--- config.mk ---
export PLATFORM = asap7
export DESIGN_NAME = fe_frame_parser
export DESIGN_NICKNAME = d
export VERILOG_FILES = /design/src/rtl/fe_pkg.sv /design/src/rtl/fe_edge_sync.sv /design/src/rtl/fe_frame_parser.sv
export SDC_FILE = /design/constraint.sdc
export NUM_CORES = 1
export LEC_CHECK = 0
export BUFFER_PORTS_ARGS = -buffer_cell BUFx2_ASAP7_75t_R
export CORE_MARGIN = 1
export CORE_UTILIZATION = 59
export CORNER = WC
export DETAILED_ROUTE_END_ITERATION = 10
export PLACE_DENSITY = 0.81
export SYNTH_ARGS = -nofsm -noshare
export SYNTH_HDL_FRONTEND = slang
export SYNTH_SLANG_ARGS = --single-unit
--- constraint.sdc ---
# times in ps, capacitances in fF
create_clock -name clk -period 475 [get_ports clk]
set_clock_uncertainty 15 [all_clocks]
set_input_delay 23.75 -clock clk [delete_from_list [all_inputs] [get_ports clk]]
set_output_delay 23.75 -clock clk [all_outputs]
set_load 2 [all_outputs]
--- src/rtl/fe_pkg.sv ---
`default_nettype none
// ============================================================================
//  fe_pkg : shared types and constants for the UART front-end blocks
//  Rev 1.0
// ============================================================================
package fe_pkg;

    localparam int CMD_W         = 8;
    localparam int LEN_BYTES_MAX = 4;

    typedef enum logic [2:0] {
        S_CMD  = 3'd0,
        S_LEN  = 3'd1,
        S_PAY  = 3'd2,
        S_CHK  = 3'd3,
        S_WAIT = 3'd4
    } fe_state_t;

endpackage
`default_nettype wire

--- src/rtl/fe_edge_sync.sv ---
`default_nettype none
// ============================================================================
//  fe_edge_sync : 3-flop synchroniser with a one-cycle falling-edge pulse
//  Rev 1.0
// ============================================================================
module fe_edge_sync (
    input  logic clk,
    input  logic rst,
    input  logic din,
    output logic fall
);

    logic d1;
    logic d2;
    logic d3;

    always_ff @(posedge clk) begin
        if (rst) begin
            d1 <= 1'b0;
            d2 <= 1'b0;
            d3 <= 1'b0;
        end else begin
            d1 <= din;
            d2 <= d1;
            d3 <= d2;
        end
    end

    assign fall = d3 & ~d2;

endmodule
`default_nettype wire

--- src/rtl/fe_frame_parser.sv ---
`default_nettype none
// ============================================================================
//  fe_frame_parser : cmd / length / payload / optional XOR checksum decoder
//  Rev 1.0
// ============================================================================
module fe_frame_parser
    import fe_pkg::*;
#(
    parameter int LEN_BYTES   = 2,
    parameter int CHK_EN      = 0,
    parameter int TIMEOUT_CYC = 65535
) (
    input  logic                     clk,
    input  logic                     rst,
    input  logic                     rok,
    input  logic [7:0]               mosi,
    input  logic                     fifo_done,
    output logic [CMD_W-1:0]         cmd,
    output logic [8*LEN_BYTES-1:0]   rx_cnt,
    output logic                     hdr_valid,
    output logic                     pay_valid,
    output logic [7:0]               pay_data,
    output logic                     pay_last,
    output logic                     busy,
    output logic                     chk_err,
    output logic                     tmo_err,
    output logic                     fe_done
);

    localparam int LW = 8 * LEN_BYTES;
    localparam int TW = (TIMEOUT_CYC > 1) ? $clog2(TIMEOUT_CYC) : 1;
    localparam int IW = $clog2(LEN_BYTES_MAX);
    localparam bit TMO_EN = (TIMEOUT_CYC != 0);
    localparam logic [TW-1:0] TMO_LAST = TMO_EN ? TW'(TIMEOUT_CYC - 1) : '0;
    localparam logic [IW-1:0] IDX_LAST = IW'(LEN_BYTES - 1);
    localparam fe_state_t TAIL = (CHK_EN != 0) ? S_CHK : S_WAIT;

    fe_state_t       state;
    logic [IW-1:0]   idx;
    logic [LW-1:0]   remaining;
    logic [7:0]      chk;
    logic [TW-1:0]   idle;
    logic [LW+7:0]   len_shift;
    logic [LW-1:0]   len_next;
    logic            active;
    logic            timeout;

    // Shift through a widened vector so LEN_BYTES=1 needs no empty slice
    assign len_shift = {rx_cnt, mosi};
    assign len_next  = len_shift[LW-1:0];
    assign active    = (state == S_LEN) || (state == S_PAY) || (state == S_CHK);
    assign timeout   = TMO_EN && active && !rok && (idle == TMO_LAST);

    always_ff @(posedge clk) begin
        if (rst) begin
            state     <= S_CMD;
            cmd       <= '0;
            rx_cnt    <= '0;
            hdr_valid <= 1'b0;
            pay_valid <= 1'b0;
            pay_data  <= '0;
            pay_last  <= 1'b0;
            busy      <= 1'b0;
            chk_err   <= 1'b0;
            tmo_err   <= 1'b0;
            idx       <= '0;
            remaining <= '0;
            chk       <= '0;
            idle      <= '0;
        end else begin
            hdr_valid <= 1'b0;
            pay_valid <= 1'b0;
            pay_last  <= 1'b0;
            chk_err   <= 1'b0;
            tmo_err   <= 1'b0;
            idle      <= (active && !rok) ? idle + 1'b1 : '0;

            if (fifo_done && state != S_CMD) begin
                state <= S_CMD;
                busy  <= 1'b0;
            end else if (timeout) begin
                state   <= S_CMD;
                busy    <= 1'b0;
                tmo_err <= 1'b1;
                idle    <= '0;
            end else if (rok) begin
                case (state)
                    S_CMD: begin
                        cmd   <= mosi;
                        chk   <= mosi;
                        idx   <= '0;
                        state <= S_LEN;
                        busy  <= 1'b1;
                    end
                    S_LEN: begin
                        rx_cnt <= len_next;
                        chk    <= chk ^ mosi;
                        idx    <= idx + 1'b1;
                        if (idx == IDX_LAST) begin
                            hdr_valid <= 1'b1;
                            remaining <= len_next;
                            state     <= (len_next != '0) ? S_PAY : TAIL;
                        end
                    end
                    S_PAY: begin
                        pay_valid <= 1'b1;
                        pay_data  <= mosi;
                        chk       <= chk ^ mosi;
                        remaining <= remaining - 1'b1;
                        if (remaining == LW'(1)) begin
                            pay_last <= 1'b1;
                            state    <= TAIL;
                        end
                    end
                    S_CHK: begin
                        chk_err <= (mosi != chk);
                        state   <= S_WAIT;
                    end
                    S_WAIT: begin
                    end
                    default: begin
                        state <= S_CMD;
                        busy  <= 1'b0;
                    end
                endcase
            end
        end
    end

    fe_edge_sync u_done_sync (
        .clk  (clk),
        .rst  (rst),
        .din  (fifo_done),
        .fall (fe_done)
    );

endmodule
`default_nettype wire

==> flow_summary.rst <==
.. list-table::
   :header-rows: 1

   * - Metric
     - Value
   * - Share of layout cells above drive strength 1
     - between 30% and 40%
   * - Final antenna diode count
     - 0
   * - Average wire per cell in the routed design
     - 1.94 µm
   * - Fin crit share
     - 97.4%
   * - Final global-route overflow total
     - 0
   * - Peak clock frequency supported by timing
     - 2160 MHz
   * - CTS tree
     - done
   * - Most used routing layer in global routing
     - M2
   * - Via count of the first global-routing pass
     - 4,397
   * - Post-Synthesis Cell Area
     - 64.7 µm²
   * - Fin. max-slew vios
     - 0
   * - Die span in y
     - 12.5 µm
   * - Delay contributed by the slowest stage of the critical path
     - 103 ps
   * - Filler Cells Inserted
     - 565
   * - P_leak
     - approximately 940 nW
   * - Gate count of the mapped netlist
     - around 530
   * - Final wirelength
     - roughly 1300 µm
   * - Critical path startpoint category
     - flip-flop
   * - Iteration-0 DRC count of the detailed router
     - 163
   * - Clk sinks
     - 86
   * - Top cell type by total area after synthesis
     - DFFHQNx1_ASAP7_75t_R
   * - Arrival time at the worst endpoint
     - ~530 ps
   * - Final total power
     - 338 µW
   * - Total of endpoints with negative setup slack in the final report
     - 0
   * - Worst-skew pair later-pin latency
     - 102 ps
   * - Pin count of the biggest net entering global routing
     - 34
   * - Overall die area
     - 156 µm²
   * - Vias per Instance
     - 7.39
   * - Number of unique standard cell types used by synthesis
     - 35
   * - Fin. Hold Viols
     - 0
   * - Final Wtd Congestion
     - ~0.56
   * - Synthesis-stage register bit count
     - 86
   * - Global routing usage summed across all routing layers
     - 10.5%
   * - Max-Slew Margin vs Limit
     - 51.7%
   * - Clock transition at the registers of the reported paths
     - about 60 ps
   * - Ordered cell list for the critical path
     - BUFx6f > AND3x1 > OA21x2 > NAND2x2 > NAND2x1 > AO32x1 > AND2x2
   * - Net count, final
     - 598
   * - Drc violations
     - 0
   * - Critical path required time
     - 540 ps
   * - Antenna violation net count after detailed routing
     - 0
   * - Warnings, synthesis
     - 1
   * - M2 usage in global routing
     - 25.0%
   * - Site Rows
     - 38
   * - Post-synthesis average cell area
     - 0.122 µm²
   * - Kind of end point of the critical path
     - flip-flop
   * - First-pass GRT wire length
     - roughly 2100 µm
   * - Initial standard-cell utilization of the core
     - between 60 and 70%
   * - Placed wire-length estimate
     - a little under 900 µm
   * - Area share of the largest cell type after synthesis
     - 38.7%
   * - Pwr/cell area
     - 4710 nW/µm²
   * - CTS Root Cell
     - BUFx2_ASAP7_75t_R
   * - Pre-Repair DR Iteration Count
     - 4
   * - Largest fanout of any net on the critical path
     - 12
   * - Syn_nets
     - 541
   * - Family of cells with the greatest summed delay on the critical path
     - simple AND/OR/NAND/NOR gates
   * - Area of the core
     - 107 µm²
   * - Num CTS Buffers
     - 9
   * - Buffering stage count on the worst path with inverters included
     - 1
   * - Run status
     - completed
   * - Maximum ir drop on the vdd rail
     - 0.00247 V
   * - Portion of the post-synthesis area used by sequential elements
     - 38.7%
   * - Maximum level of the CTS H-tree
     - 3
   * - Routed via count
     - 4,931
   * - Max-Cap Viols
     - 0
   * - Cell types with the largest area share after synthesis
     - DFFHQNx1_ASAP7_75t_R 39%, OA211x2_ASAP7_75t_R 7.9%, AO21x1_ASAP7_75t_R 6.9%, BUFx2_ASAP7_75t_R 6.1%, INVx1_ASAP7_75t_R 5.1%
   * - Cell with the largest stage delay on the worst path
     - DFFHQNx1_ASAP7_75t_R
   * - Class of the most critical hold timing path
     - input pin to flip-flop
   * - Number of top-level pins
     - 51
   * - Port Buffer Count
     - 50
   * - Final critical-path required period
     - 463 ps
   * - Crit Path Category
     - flip-flop to flip-flop
   * - Global Route M4 Usage
     - 3.35%
   * - Die X-Extent
     - 12.5 µm
   * - RSZ-0062 raised after global routing
     - no
   * - M3 Resource Use GR
     - 20.4%
   * - Transition at the pin with the smallest max-transition slack
     - 155 ps
   * - Maximum clock insertion buffer count
     - 2
   * - Area growth from synthesis to layout
     - 10.7%
   * - Setup TNS
     - 0 ps
path summary, 6_finish.rpt:
kind                                     start        endpoint  slack [ps]  cells after the start
worst max-delay path                  state[1]          idx[1]          12                      7
worst min-delay path                   mosi[5]          chk[5]           6                      5
worst max register to register        state[1]          idx[1]          12                      7
worst min register to register  u_done_sync.d1  u_done_sync.d2          56                      1
synthesized netlist by cell type:
master and number:
DFFHQNx1_ASAP7_75t_R 86, INVx1_ASAP7_75t_R 76, BUFx2_ASAP7_75t_R 54, AO21x1_ASAP7_75t_R 51, OA211x2_ASAP7_75t_R 44, AND3x1_ASAP7_75t_R 27
NAND2x1_ASAP7_75t_R 24, OR3x1_ASAP7_75t_R 19, AND2x2_ASAP7_75t_R 18, NOR2x1_ASAP7_75t_R 15, OA21x2_ASAP7_75t_R 15, AOI21x1_ASAP7_75t_R 11
AND4x1_ASAP7_75t_R 10, AO221x1_ASAP7_75t_R 10, XOR2x2_ASAP7_75t_R 10, AND5x1_ASAP7_75t_R 7, OR2x2_ASAP7_75t_R 7, BUFx3_ASAP7_75t_R 6
OAI21x1_ASAP7_75t_R 6, OAI22x1_ASAP7_75t_R 4, OR4x1_ASAP7_75t_R 4, AO32x1_ASAP7_75t_R 3, BUFx6f_ASAP7_75t_R 3, AND3x2_ASAP7_75t_R 2
AO22x1_ASAP7_75t_R 2, AOI22x1_ASAP7_75t_R 2, INVx2_ASAP7_75t_R 2, NOR2x2_ASAP7_75t_R 2, OA22x2_ASAP7_75t_R 2, OR5x1_ASAP7_75t_R 2
BUFx4f_ASAP7_75t_R 1, NAND2x2_ASAP7_75t_R 1, NAND3x1_ASAP7_75t_R 1, NOR3x1_ASAP7_75t_R 1, XNOR2x1_ASAP7_75t_R 1
tightest hold or removal path, cell delays in order:
cell,delay (ps)
BUFx2_ASAP7_75t_R,19
BUFx2_ASAP7_75t_R,35
OR3x1_ASAP7_75t_R,27
OA211x2_ASAP7_75t_R,33
NOR2x1_ASAP7_75t_R,13
where the power goes:
part	internal, mW	switching [mW]
Combinational	0.0306	0.0328
Clock	0.0363	0.0553
Sequential	0.177	0.00465
Total	0.244	0.0928
kinds of logic (layout without fill, tap and decap cells):
| group | Yosys count | count (layout) | share of synthesized area (%) |
|---|---|---|---|
| compound gates | 150 | 150 | 25.3 |
| buf+inv | 142 | 204 | 13.1 |
| simple gates | 140 | 140 | 20.2 |
| flops | 86 | 86 | 38.7 |
| xor+xnor | 11 | 11 | 2.75 |
cell type report:
cell class                 instances  area (µm²)  area share, %
timing repair buffer             110        8.22           11.5
tap                               76        2.22           3.09
clock inverter                     2       0.146          0.204
clock buffer                      14        1.33           1.85
multi-input combinational        301        31.2           43.5
inverter                          78        3.46           4.82
sequential                        86        25.1           35.0
metal layers:
layer / routed length [µm] / vias up
M1: - / 1896
M2: 473 / 2621
M3: 625 / 365
M4: 153 / 49
M5: 38 / 0
M6: 0 / 0
M7: 0 / -
sequential cells by signal, summed over array words and instances, names as in the netlist, 2 cells and up:
name	flops
state	3
chk	8
remaining	16
idle	16
rx_cnt	16
cmd	8
pay_data	8
idx	2
cells in the final DEF (no fill, tap or decap), types with 2 or more instances in the layout:
cell type	instances
AO221x1_ASAP7_75t_R	10
AO22x1_ASAP7_75t_R	2
XOR2x2_ASAP7_75t_R	10
BUFx10_ASAP7_75t_R	2
INVx1_ASAP7_75t_R	75
INVx3_ASAP7_75t_R	2
OA21x2_ASAP7_75t_R	15
NAND2x1_ASAP7_75t_R	24
OAI22x1_ASAP7_75t_R	4
OA22x2_ASAP7_75t_R	2
OAI21x1_ASAP7_75t_R	6
BUFx2_ASAP7_75t_R	115
DFFHQNx1_ASAP7_75t_R	86
BUFx4f_ASAP7_75t_R	2
AOI21x1_ASAP7_75t_R	11
OR5x1_ASAP7_75t_R	2
AO32x1_ASAP7_75t_R	3
OR4x1_ASAP7_75t_R	4
AOI22x1_ASAP7_75t_R	2
AND3x1_ASAP7_75t_R	27
OR3x1_ASAP7_75t_R	19
BUFx3_ASAP7_75t_R	3
AND4x1_ASAP7_75t_R	10
AO21x1_ASAP7_75t_R	51
OA211x2_ASAP7_75t_R	44
AND3x2_ASAP7_75t_R	2
NOR2x2_ASAP7_75t_R	2
INVx2_ASAP7_75t_R	3
AND2x2_ASAP7_75t_R	18
NOR2x1_ASAP7_75t_R	15
AND5x1_ASAP7_75t_R	7
OR2x2_ASAP7_75t_R	7
timing repair:
item	4_1_cts	5_1_grt
resized for setup	0	2
cloned	0	0
hold buffers	25	3
hold endpoints to repair	50	3
setup buffers	3	0
endpoints found under the setup margin	1	2
metrics by stage:
step                      worst slack [ps]  utilization (%)  instances  cell area, µm²  hold WS [ps]
after floorplan                       19.6                -        529            64.7          19.7
after detailed placement              7.86             63.4        620            67.8          57.1
after CTS                             13.9             66.7        664            71.4         0.533
after global routing                 0.555             67.0        667            71.6         0.189
final                                 12.2             67.0        667            71.6          6.03
after global placement                18.9             63.4        620            67.8          56.8
No activity file was read; power rests on OpenSTA's default activity.
